## src/rtl/bank_write_streamer.sv

```systemverilog
// Packs a serial stream of qubit ROI sums into 4-wide rows and writes one row per 4 accepts.
// Optional macro WRITE_STREAM_ID_CHECK_EN enables the sticky qubit-ID sequence check.
module bank_write_streamer #(
   parameter int ROI_BITS        = 16,
   parameter int NUM_BANKS       = 4,
   parameter int ROWS_PER_BANK   = 25,
   parameter int BANK_ADDR_WIDTH = 5,
   parameter int QUBIT_ID_WIDTH  = 7
) (
   input  logic                       i_clk,
   input  logic                       i_rst,
   input  logic                       i_start,
   input  logic                       i_px_valid,
   input  logic [ROI_BITS-1:0]        i_px_data,
   input  logic [QUBIT_ID_WIDTH-1:0]  i_px_qubit_id,
   output logic                       o_px_ready,
   output logic                       o_wr_en,
   output logic [BANK_ADDR_WIDTH-1:0] o_wr_addr,
   output logic [ROI_BITS-1:0]        o_wr_data_0,
   output logic [ROI_BITS-1:0]        o_wr_data_1,
   output logic [ROI_BITS-1:0]        o_wr_data_2,
   output logic [ROI_BITS-1:0]        o_wr_data_3,
   output logic                       o_busy,
   output logic                       o_frame_done,
   output logic                       o_id_err
);

   typedef enum logic [1:0] {IDLE, FILL, DONE} state_t;

   localparam logic [1:0]                 LANE_LAST = 2'(NUM_BANKS - 1);
   localparam logic [BANK_ADDR_WIDTH-1:0] ROW_LAST  = BANK_ADDR_WIDTH'(ROWS_PER_BANK - 1);

   // Reset asserts immediately, releases two clocks after i_rst falls.
   logic [1:0] rst_q;
   logic       rst;

   always_ff @(posedge i_clk or posedge i_rst) begin
      if (i_rst) rst_q <= 2'b11;
      else       rst_q <= {rst_q[0], 1'b0};
   end
   assign rst = rst_q[1];

   state_t                             state_q, state_d;
   logic [1:0]                         lane_q, lane_d;
   logic [BANK_ADDR_WIDTH-1:0]         row_q, row_d;
   logic [2:0][ROI_BITS-1:0]           stage_q, stage_d;
   logic                               wr_en_q, wr_en_d;
   logic [BANK_ADDR_WIDTH-1:0]         wr_addr_q, wr_addr_d;
   logic [3:0][ROI_BITS-1:0]           wr_data_q, wr_data_d;
   logic                               err_q, err_d;
   logic [QUBIT_ID_WIDTH-1:0]          exp_q, exp_d;
   logic                               acc;

   // A start strobe always outranks a transfer in the same cycle.
   assign acc = (state_q == FILL) && i_px_valid && !i_start;

   always_comb begin
      state_d   = state_q;
      lane_d    = lane_q;
      row_d     = row_q;
      stage_d   = stage_q;
      wr_en_d   = 1'b0;
      wr_addr_d = wr_addr_q;
      wr_data_d = wr_data_q;
      err_d     = err_q;
      exp_d     = exp_q;

      case (state_q)
         IDLE:    if (i_start) state_d = FILL;
         FILL:    state_d = FILL;
         DONE:    state_d = i_start ? FILL : IDLE;
         default: state_d = IDLE;
      endcase

      if (i_start) begin
         lane_d  = '0;
         row_d   = '0;
         stage_d = '0;
         err_d   = 1'b0;
         exp_d   = '0;
      end else if (acc) begin
         exp_d = exp_q + 1'b1;
`ifdef WRITE_STREAM_ID_CHECK_EN
         if (i_px_qubit_id != exp_q) err_d = 1'b1;
`endif
         case (lane_q)
            2'd0:    stage_d[0] = i_px_data;
            2'd1:    stage_d[1] = i_px_data;
            2'd2:    stage_d[2] = i_px_data;
            default: stage_d    = stage_q;
         endcase
         if (lane_q == LANE_LAST) begin
            lane_d    = '0;
            wr_en_d   = 1'b1;
            wr_addr_d = row_q;
            wr_data_d = {i_px_data, stage_q[2], stage_q[1], stage_q[0]};
            if (row_q == ROW_LAST) begin
               row_d   = '0;
               state_d = DONE;
            end else begin
               row_d = row_q + 1'b1;
            end
         end else begin
            lane_d = lane_q + 1'b1;
         end
      end
   end

   always_ff @(posedge i_clk or posedge rst) begin
      if (rst) begin
         state_q   <= IDLE;
         lane_q    <= '0;
         row_q     <= '0;
         stage_q   <= '0;
         wr_en_q   <= 1'b0;
         wr_addr_q <= '0;
         wr_data_q <= '0;
         err_q     <= 1'b0;
         exp_q     <= '0;
      end else begin
         state_q   <= state_d;
         lane_q    <= lane_d;
         row_q     <= row_d;
         stage_q   <= stage_d;
         wr_en_q   <= wr_en_d;
         wr_addr_q <= wr_addr_d;
         wr_data_q <= wr_data_d;
         err_q     <= err_d;
         exp_q     <= exp_d;
      end
   end

`ifdef WRITE_STREAM_ID_CHECK_EN
   assign o_id_err = err_q;
`else
   logic unused_id;
   assign unused_id = ^{i_px_qubit_id, err_q, exp_q};
   assign o_id_err  = 1'b0;
`endif

   assign o_px_ready   = (state_q == FILL);
   assign o_busy       = (state_q != IDLE);
   assign o_frame_done = (state_q == DONE);
   assign o_wr_en      = wr_en_q;
   assign o_wr_addr    = wr_addr_q;
   assign o_wr_data_0  = wr_data_q[0];
   assign o_wr_data_1  = wr_data_q[1];
   assign o_wr_data_2  = wr_data_q[2];
   assign o_wr_data_3  = wr_data_q[3];

endmodule

```

## config.mk

```make
export PLATFORM = ihp-sg13g2
export DESIGN_NAME = bank_write_streamer
export DESIGN_NICKNAME = d
export VERILOG_FILES = /design/src/rtl/bank_write_streamer.sv
export SDC_FILE = /design/constraint.sdc
export NUM_CORES = 1
export LEC_CHECK = 0
export BUFFER_PORTS_ARGS = -buffer_cell sg13g2_buf_2
export CORE_ASPECT_RATIO = 1.5
export CORE_MARGIN = 20
export CORE_UTILIZATION = 50
export CTS_CLUSTER_SIZE = 7
export DETAILED_ROUTE_END_ITERATION = 8
export PLACE_DENSITY = 0.78
export SLEW_MARGIN = 25
export SYNTH_ARGS = -nofsm -noshare
export SYNTH_HDL_FRONTEND = slang
export SYNTH_SLANG_ARGS = --single-unit
```

## constraint.sdc

```tcl
create_clock -name i_clk -period 2.5 [get_ports i_clk]
set_input_delay 0.25 -clock i_clk [delete_from_list [all_inputs] [get_ports i_clk]]
set_output_delay 0.25 -clock i_clk [all_outputs]
set_load 0.1 [all_outputs]
```

==> results by group, run 1 <==
Outcome
  – Status: finished with violations
  – Violated checks: fanout limit

Pwr
  – Largest voltage drop on the vdd net: 8.962 mV
  – Reported leakage power: roughly 520 nW
  – Power Density: 507.3 nW/um^2

CTS
  – Post-cts repair resize count: 0
  – Setup Fix Bufs, Post-CTS: 0
  – Cts hold-fix bufs: 0
  – Clock Tree Root: buf_8
  – Source-to-sink clock delay at the later pin of the worst-skew pair: 0.37 ns
  – Clock tree from TritonCTS: built
  – Maximum clock path buffer count: 3
  – Number of clock sinks: ~130
  – CTS H-tree depth: 5
  – Clock buffer count from CTS: 49
  – Clock input transition at the sequential cells of the worst setup and hold paths: around 0.020 ns

Layout
  – Most common library cell in the layout ignoring fill and taps: dfrbpq_1
  – Final standard cell area without fillers: 11920 sq um
  – Share of layout cells above drive strength 1: 0.2483
  – Diode insertion count for antenna repair: 0
  – Most used cells in the layout excluding fill and tap cells: dfrbpq_1 (128), nand2_1 (99), buf_2 (92), mux2_1 (67), a21oi_1 (56)
  – P&R area growth vs syn: 23.74%
  – Final Net Count: 616

Detailed routing
  – Number of nets with antenna violations after routing: 0
  – Total vias in the final route: 3578
  – Total wire length: 17.40 mm
  – Post-route DRC: 0
  – Metal4 wirelength from detailed routing: 374 um
  – Number of violations reported at the end of detailed-routing iteration 0: roughly 220
  – Metal2 Wirelength: 10.20 mm
  – Routed Metal3 length: 6.824 mm
  – Number of iterations in the first detailed-routing pass: 4
  – Drt wl/cell: slightly below 30 um
  – Routed vias/inst: 6.085

Yosys
  – Count of state elements after synthesis: 129
  – Top area cells in the synthesized netlist: dfrbpq_1 (66%), mux2_1 (13%), nand2_1 (7.5%)
  – Post-synthesis average cell area: 22.99 sq um
  – Count of unique library cells instantiated by Yosys: 26
  – Sequential share of the synthesized area: 0.6562
  – Synthesized instance count: 419
  – Biggest area consumer among synthesized cells: dfrbpq_1
  – Synth Net Count: 446
  – Warnings from Yosys: 1
  – Post-Synthesis Cell Area: 9631 sq um
  – Most common flop cell mapped by yosys: dfrbpq_1
  – Post-synth top area share: 0.6562

Floorplanning
  – Initial core utilization: 0.5133
  – Row Count: 44
  – Die Outline Area: 32190 sq um
  – Placeable core region: 18760 sq um
  – IO Count: 101
  – Die span in y: 210.0 um
  – Taps Inserted: 0
  – DIE WIDTH: ~150 um

Global route
  – Global routing usage summed across all routing layers: 0.07475
  – Wire length of the first global-routing pass: 26.84 mm
  – Total congestion overflow: 0
  – Largest net degree at the start of global routing: 17
  – Number of antenna violations at the first check in global routing: 0
  – Via count of the first global-routing pass: about 3700

STA
  – Headroom to the max-slew limit: 0.8106
  – Final number of hold-violating endpoints: 0
  – Period Utilization, post-route: 0.6987
  – Number of max-slew violations in the final report: 0
  – Aggregate negative setup slack: 0 ns
  – Setup violation total in the final timing report: 0
  – Peak Freq: roughly 570 MHz
  – Number of max-fanout violations in the final report: 1
  – Minimum clock period after layout: 1.747 ns
  – Worst-margin pin slew: 0.4750 ns
  – Clock skew after layout: 0.01095 ns
  – RSZ-0062 raised after global routing: no
  – PnR worst setup slack: ~0.75 ns

Placement
  – Routability congestion estimate: 0.5127
  – Port buffer count: slightly above 90
  – Post-detail-place hpwl: 12.94 mm
  – Pre-CTS setup slack: 0.6744 ns
  – Placed standard-cell area: 10410 sq um

Critical path
  – Critical-path maximum fanout: 8
  – Kind of critical path: reg -> reg
  – Terminus of the critical flop-to-flop path: row_q[4]
  – Worst R2R Start: state_q[0]
  – Register-to-Register Path Depth: 7
  – Req. time, crit path: 2.74 ns
  – Reg2reg setup slack: approximately 0.75 ns
  – Type of element capturing the critical path: flip-flop
  – Arrival time reported for the critical path endpoint: 1.99 ns
  – Element type at the critical path start: flip-flop

Hold path
  – Number of instances on the worst hold path: 2
  – Hold Crit Class: in -> reg
  – Startpoint of the worst hold path: i_start
  – Hold worst-path end: row_q[1]

Run
  – Number of max-cap violations: 0
==> critical path, cell delays in order (launching register included) <==
cell and delay, ns:
dfrbpq_1 0.22, nand3b_1 0.30, or4_1 0.41, inv_8 0.07, buf_1 0.15, buf_1 0.22
nand4_1 0.15, a21oi_1 0.09
==> per-stage QoR <==
stage	power, mW	utilization	hold slack (ns)	instances
global route	6.196	0.6352	0.04492	588
finish	6.046	0.6352	0.06248	588
global placement	3.433	0.5547	0.1870	538
detailed placement	3.444	0.5547	0.1921	538
CTS	6.069	0.6352	0.04662	588
floorplan	3.330	-	0.1836	419
==> sequential cells by signal, summed over array words and instances, names as in the netlist <==
name         flops
o_wr_data_0     16
lane_q           2
state_q          2
o_wr_addr        5
o_wr_data_1     16
o_wr_data_3     16
rst_q            2
o_wr_en          1
row_q            5
o_wr_data_2     16
stage_q         48
==> per-layer routing <==
layer,share of wire,vias to the layer above,global-route usage
Metal3,0.39,60,0.1036
Metal1,-,1864,-
Metal4,0.021,0,0
Metal2,0.59,1654,0.2078
Metal5,0,-,0
==> area by class of cell <==
| type | instances | area [sq um] |
|---|---|---|
| repair buffers | 145 | 1219 |
| fillers | 866 | 6844 |
| flip-flops and latches | 129 | 6321 |
| inverters | 8 | 56.25 |
| clock inverters | 1 | 5.443 |
| multi-input cells | 254 | 2796 |
| tie cells | 2 | 14.52 |
| clock buffers | 49 | 1504 |
==> logic make-up after synthesis <==
logic type                share of synthesized area
AOI/OAI and AO/OA                           0.06047
xor gates and xnor gates                   0.003014
buffers and inverters                       0.05200
DFF                                          0.6562
muxes                                        0.1262
other                                      0.001507
and+or+nand+nor                              0.1006
==> Yosys cell counts, drive strengths merged, types with 2 or more instances <==
library cell and instances:
nor3 4, dfrbpq 129, nand3b 3, mux2 67, nand4 5, nand2 99
a21oi 56, xnor2 2, and3 2, o21ai 7, buf 26, and2 2
nor2b 2, nor2 2, inv 8
==> worst max-delay path by stage <==
stage / from / endpoint / slack (ns) / depth (start not counted)
2_1_floorplan: state_q[0] / stage_q[16] / 0.86 / 6
3_3_place_gp: i_px_valid / row_q[4] / 0.73 / 8
3_5_place_dp: i_px_valid / row_q[4] / 0.67 / 8
4_1_cts: state_q[0] / row_q[4] / 0.76 / 7
5_1_grt: state_q[0] / row_q[2] / 0.62 / 7
6_report: state_q[0] / row_q[4] / 0.75 / 7
==> report_power, final <==
part	internal, mW	total, mW	switching (mW)
registers	2.94	2.98	0.0381
clock network	1.89	2.62	0.729
logic	0.103	0.448	0.345
No activity file was read; power rests on OpenSTA's default activity.
==> inputs of run 2 (changes only) <==
Settings changed: ABC_AREA set to 1, CORE_UTILIZATION 50 to 54, PLACE_DENSITY 0.78 to 0.81.
Clock period 2.5 ns to 1.65 ns, I/O delays scaled along.
==> results by group, run 2 <==
Pwr
  – Power Density: approximately 910 nW/um^2
  – Reported leakage power: 396.5 nW
  – Power Internal: about 8.1 mW
  – Part of the total power dissipated in sequential elements: 0.465
  – Switching power share of the total: 0.2453
  – Clock network fraction of total power: 0.373
  – Total power consumption of the routed design: 10.70 mW
  – Largest voltage drop on the vdd net: 9.964 mV
  – Logic gate share of total power: 0.162
  – Switch Pwr: 2.625 mW

Global route
  – Global routing usage summed across all routing layers: 0.08188
  – Largest net degree at the start of global routing: 17
  – Total congestion overflow: 0
  – Via count of the first global-routing pass: 3699
  – Number of antenna violations at the first check in global routing: 0
  – Wire length of the first global-routing pass: 26.16 mm

Floorplanning
  – DIE WIDTH: around 150 um
  – Placeable core region: 16440 sq um
  – Die span in y: 199.7 um
  – Taps Inserted: 0
  – Die Outline Area: slightly below 30000 sq um
  – Initial core utilization: 0.5582
  – IO Count: 101
  – Row Count: 41

Critical path
  – Max stage delay cell, worst path: dfrbpq_1
  – Arrival time reported for the critical path endpoint: approximately 1.6 ns
  – Critical-path maximum fanout: 8
  – CP cell instances: inv_1 > nor3_2 > nand2_2 > buf_1 > buf_1 > buf_1 > mux2_1
  – Register-to-Register Path Depth: 7
  – Terminus of the critical flop-to-flop path: o_wr_data_1[2]
  – Most repeated library cell on the critical path: buf_1
  – Delay contributed by the slowest stage of the critical path: between 0.15 and 0.2 ns
  – Element type at the critical path start: flip-flop
  – Req. time, crit path: 1.90 ns
  – Reg2reg setup slack: 0.34 ns
  – Worst R2R Start: state_q[0]
  – Type of element capturing the critical path: flip-flop
  – Kind of critical path: reg -> reg

Layout
  – Largest Register: stage_q
  – Final Net Count: 608
  – Diode insertion count for antenna repair: 0
  – Number of flip-flops in the largest register: 48
  – Most used cells in the layout excluding fill and tap cells: dfrbpq_1 (128), buf_2 (94), nand2_1 (80), mux2_1 (65), o21ai_1 (57)
  – P&R area growth vs syn: 28.83%
  – Share of layout cells above drive strength 1: 0.2547
  – Final standard cell area without fillers: 11820 sq um
  – Most common library cell in the layout ignoring fill and taps: dfrbpq_1
  – # fillers: 670

Detailed routing
  – Metal2 Wirelength: about 10 mm
  – Metal4 wirelength from detailed routing: roughly 380 um
  – Routed Metal3 length: around 6.5 mm
  – Total wire length: 17.00 mm
  – Number of nets with antenna violations after routing: 0
  – Routed vias/inst: 6.084
  – Number of violations reported at the end of detailed-routing iteration 0: 208
  – Total vias in the final route: 3535
  – Drt wl/cell: ~30 um
  – Post-route DRC: 0
  – Top routing layer in use: Metal4
  – Number of iterations in the first detailed-routing pass: 4

Placement
  – Placed standard-cell area: 10190 sq um
  – Routability congestion estimate: approximately 0.53
  – Post-detail-place hpwl: 12.18 mm
  – Port buffer count: between 90 and 100

Yosys
  – Post-synth top area share: 0.6886
  – Post-synthesis compound-gate area fraction: 0.06425
  – Post-Synthesis Cell Area: 9177 sq um
  – Synthesized instance count: 396
  – Most common flop cell mapped by yosys: dfrbpq_1
  – Count of unique library cells instantiated by Yosys: 19
  – Most used standard cells in the synthesized netlist: dfrbpq_1 (129), nand2_1 (80), mux2_1 (65)
  – Biggest area consumer among synthesized cells: dfrbpq_1
  – Simple-gate share of the synthesized area: 0.08284
  – Main combinational cell family by area after synthesis: multiplexers
  – Library cell with the highest instance count after synthesis: dfrbpq_1
  – Top area cells in the synthesized netlist: dfrbpq_1 (69%), mux2_1 (13%), nand2_1 (6.3%)
  – Xor/xnor cell area share of the yosys netlist: 0
  – Post-synthesis average cell area: 23.17 sq um
  – Sequential share of the synthesized area: 0.6886
  – Portion of netlist area occupied by mux cells: 0.1285
  – Count of state elements after synthesis: around 130
  – Synth Net Count: 423
  – Warnings from Yosys: 1

CTS
  – CTS H-tree depth: 5
  – Post-cts repair resize count: 0
  – Source-to-sink clock delay at the later pin of the worst-skew pair: between 0.3 and 0.4 ns
  – Clock Tree Root: buf_8
  – Cts hold-fix bufs: 7
  – Number of clock sinks: 129
  – Clock tree from TritonCTS: built
  – Setup Fix Bufs, Post-CTS: 0
  – Clock input transition at the sequential cells of the worst setup and hold paths: 0.02 ns
  – Clock buffer count from CTS: 49
  – Maximum clock path buffer count: 3

STA
  – Number of max-fanout violations in the final report: 1
  – Number of max-slew violations in the final report: 0
  – Worst-margin pin slew: 0.4075 ns
  – Setup violation total in the final timing report: 0
  – Period Utilization, post-route: 0.7930
  – Minimum clock period after layout: 1.308 ns
  – Final number of hold-violating endpoints: 0
  – Aggregate negative setup slack: 0 ns
  – RSZ-0062 raised after global routing: no
  – Headroom to the max-slew limit: 0.8375
  – Peak Freq: between 700 and 800 MHz
  – Clock skew after layout: approximately 0.017 ns

Outcome
  – Status: finished with violations
  – Violated checks: fanout limit

Run
  – Number of max-cap violations: 0

Hold path
  – Hold Crit Class: in -> async
-- run 2: cell types whose count changed in the layout (fill, tap and decap cells not counted), moves of 4 or more --
| cell | previous run | this run |
|---|---|---|
| nor2_1 | 2 | 9 |
| nand3_1 | 0 | 4 |
| nand4_1 | 5 | 0 |
| a21oi_1 | 56 | 8 |
| nand2_1 | 99 | 80 |
| inv_1 | 8 | 16 |
| o21ai_1 | 7 | 57 |
| dlygate4sd3_1 | 0 | 7 |
-- run 2: worst max-delay path by stage --
| stage | startpoint | to |
|---|---|---|
| 2_1_floorplan | rst_q[1] | lane_q[0] |
| 3_3_place_gp | state_q[0] | o_wr_data_1[2] |
| 3_5_place_dp | state_q[0] | o_wr_data_3[5] |
| 4_1_cts | state_q[0] | o_wr_data_0[5] |
| 5_1_grt | state_q[0] | stage_q[18] |
| 6_report | state_q[0] | o_wr_data_1[2] |
-- run 2: worst max-delay path, delay by kind of cell, from the launching register on --
kind / cells / cell delay (ns)
mux: 1 / 0.18
simple gates: 2 / 0.29
flops: 1 / 0.19
buf+inv: 4 / 0.53
-- run 2: final cells by class --
type | instances | area [sq um] | area share
sequential | 129 | 6321 | 0.5347
clock buffer | 50 | 1511 | 0.1278
tie | 2 | 14.52 | 0.001228
inverter | 15 | 81.65 | 0.006906
multi-input combinational | 230 | 2529 | 0.2139
timing repair buffer | 154 | 1359 | 0.1149
clock inverter | 1 | 5.443 | 0.0004604
-- run 2: logic make-up after synthesis --
kind of cell           after synthesis
and+or+nand+nor                    100
DFF                                129
other                                2
muxes                               65
buffers and inverters               35
AOI/OAI and AO/OA                   65
-- run 2: power groups by stage --
stage	Sequential [mW]	Clock, mW	Combinational (mW)
3_3_place_gp	4.99	0	1.70
3_5_place_dp	5.01	0	1.72
2_1_floorplan	6.03	0	0.298
4_1_cts	4.99	4.02	1.74
6_report	4.98	3.99	1.73
5_1_grt	5.01	4.18	1.80
-- run 2: per-stage QoR --
step / setup slack [ns] / util / hold WS [ns] / std cells
after floorplan: 0.1705 / - / 0.1836 / 396
after global placement: 0.4184 / 0.6199 / 0.1860 / 523
after detailed placement: 0.3683 / 0.6199 / 0.1886 / 523
after CTS: 0.3504 / 0.7191 / 0.0004488 / 581
after global routing: 0.2262 / 0.7191 / 0.002598 / 581
final: 0.3416 / 0.7191 / 0.01578 / 581
-- run 2: per-layer routing --
| metal | track usage | up-vias |
|---|---|---|
| Metal1 | - | 1816 |
| Metal2 | 0.2331 | 1660 |
| Metal3 | 0.1088 | 59 |
| Metal4 | 0.002560 | 0 |
| Metal5 | 0 | - |
==> inputs of run 3 (changes only) <==
Settings changed: ABC_AREA 1 to 0, CORE_UTILIZATION 54 to 50, PLACE_DENSITY 0.81 to 0.78.
Clock period 1.65 ns to 1.2 ns, I/O delays scaled along.
==> results by group, run 3 (synthesis gave the netlist of run 1 again) <==
Outcome
  – Status: finished with violations
  – Violated checks: fanout limit

CTS
  – Clock Tree Root: buf_8
  – Source-to-sink clock delay at the later pin of the worst-skew pair: 0.37 ns
  – Clock buffer count from CTS: 49
  – Clock input transition at the sequential cells of the worst setup and hold paths: 0.02 ns
  – Clock tree from TritonCTS: built
  – Maximum clock path buffer count: 3
  – Number of clock sinks: 129
  – CTS H-tree depth: 5

Placement
  – Number of cells in the design after placement: 558
  – Post-detail-place hpwl: 13.04 mm
  – Routability congestion estimate: 0.5116
  – Port buffer count: roughly 90
  – Placed standard-cell area: 10800 sq um

Detailed routing
  – Total vias in the final route: 3761
  – Drt wl/cell: slightly below 30 um
  – Routed Metal3 length: roughly 7.2 mm
  – Number of violations reported at the end of detailed-routing iteration 0: about 170
  – Metal2 Wirelength: 10.86 mm
  – Number of nets with antenna violations after routing: 0
  – Top routing layer in use: Metal4
  – Post-route DRC: 0
  – Total wire length: 18.45 mm
  – Number of iterations in the first detailed-routing pass: 4
  – Routed vias/inst: between 5 and 6
  – Metal4 wirelength from detailed routing: 357 um

Layout
  – Non-filler instance count after layout: between 600 and 700
  – Share of layout cells above drive strength 1: 0.3286
  – Number of flip-flops in the largest register: 48
  – Utilization of the core after routing: 0.6781
  – Final standard cell area without fillers: 12720 sq um
  – Most common library cell in the layout ignoring fill and taps: dfrbpq_1
  – Diode insertion count for antenna repair: 0
  – Final Net Count: 661
  – Largest Register: stage_q
  – P&R area growth vs syn: 32.10%
  – Most used cells in the layout excluding fill and tap cells: dfrbpq_1 (128), buf_2 (108), nand2_1 (70), mux2_1 (67), a21oi_1 (55)

STA
  – Clock skew after layout: between 0.01 and 0.015 ns
  – Period Utilization, post-route: 0.9597
  – Aggregate negative setup slack: 0 ns
  – Worst-margin pin slew: approximately 0.28 ns
  – Minimum clock period after layout: 1.152 ns
  – Final number of hold-violating endpoints: 0
  – Headroom to the max-slew limit: 0.8900
  – Number of max-slew violations in the final report: 0
  – Setup violation total in the final timing report: 0
  – Number of max-fanout violations in the final report: 1
  – Peak Freq: ~870 MHz
  – RSZ-0062 raised after global routing: yes

Floorplanning
  – Taps Inserted: 0
  – Die span in y: 210.0 um
  – Die Outline Area: between 30000 and 40000 sq um
  – Initial core utilization: 0.5133
  – DIE WIDTH: 153.3 um
  – Placeable core region: 18760 sq um
  – IO Count: around 100
  – Row Count: 44

Hold path
  – Startpoint of the worst hold path: i_px_valid
  – Number of instances on the worst hold path: 4
  – Hold worst-path end: lane_q[1]
  – Hold Crit Class: in -> reg

Global route
  – Wire length of the first global-routing pass: 28.25 mm
  – Number of antenna violations at the first check in global routing: 0
  – Global routing usage summed across all routing layers: 0.07813
  – Via count of the first global-routing pass: 3974
  – Total congestion overflow: 0
  – Largest net degree at the start of global routing: 17

Critical path
  – Worst R2R Start: state_q[0]
  – Element type at the critical path start: flip-flop
  – Kind of critical path: reg -> reg
  – Type of element capturing the critical path: flip-flop
  – Reg2reg setup slack: around 0.048 ns
  – Terminus of the critical flop-to-flop path: stage_q[18]
  – Req. time, crit path: 1.44 ns
  – Critical-path maximum fanout: 6
  – Register-to-Register Path Depth: 7
  – Arrival time reported for the critical path endpoint: 1.39 ns

Pwr
  – Power Density: between 1000 and 1500 nW/um^2
  – Total power consumption of the routed design: 12.74 mW
  – Largest voltage drop on the vdd net: 10.06 mV
  – Reported leakage power: between 400 and 500 nW

Run
  – Number of max-cap violations: 0
[run 3: cell types whose count changed in the layout (fill, tap and decap cells not counted), moves of 8 or more]
cell,previous run,this run
a21oi_1,8,55
buf_2,94,108
dlygate4sd3_1,7,18
inv_1,16,8
nand2_1,80,70
nand2_2,2,29
o21ai_1,57,7
[run 3: critical path: stages, from the launching register on]
cell	delay [ns]
dfrbpq_1	0.18
buf_2	0.09
nor2b_2	0.18
nand4_1	0.23
buf_4	0.15
buf_1	0.09
nand2_1	0.05
a21oi_1	0.06
[run 3: area by class of cell]
| class | count | area [sq um] |
|---|---|---|
| clock buffer | 49 | 1504 |
| multi-input combinational | 254 | 2910 |
| fill | 812 | 6038 |
| inverter | 8 | 56.25 |
| clock inverter | 1 | 5.443 |
| tie | 2 | 14.52 |
| timing repair buffer | 190 | 1911 |
| sequential | 129 | 6321 |
[run 3: how the worst max path moves through the flow]
stage / cells past startpoint / from / endpoint
after CTS: 6 / state_q[1] / stage_q[45]
after global placement: 7 / i_px_valid / stage_q[44]
after detailed placement: 7 / i_px_valid / o_wr_data_3[3]
final: 7 / state_q[0] / stage_q[18]
after global routing: 7 / state_q[0] / stage_q[29]
after floorplan: 0 / rst_q[1] / lane_q[0]
[run 3: power by group]
part	switching [mW]	internal (mW)	total, mW
combinational	0.757	0.296	1.05
clock	1.54	3.94	5.49
sequential	0.0833	6.12	6.20
[run 3: stage by stage]
step	hold WS (ns)	worst slack [ns]
3_5_place_dp	0.1841	-0.002323
2_1_floorplan	0.1836	-0.2795
4_1_cts	0.01540	0.01474
6_report	0.1124	0.04834
5_1_grt	0.1201	-0.03810
3_3_place_gp	0.1848	0.05004
[run 3: timing repair]
item	CTS	global route
pin swaps	0	3
hold endpoints to repair	68	0
setup buffers	0	7
setup endpoints to repair	1	44
resized for setup	1	9
hold buffers	18	0
cloned	0	0
[run 3: per-layer routing]
layer   global-route usage  up-vias
Metal1                   -     1965
Metal2              0.2166     1739
Metal3              0.1083       57
Metal4           0.0004209        0
Metal5                   0        -
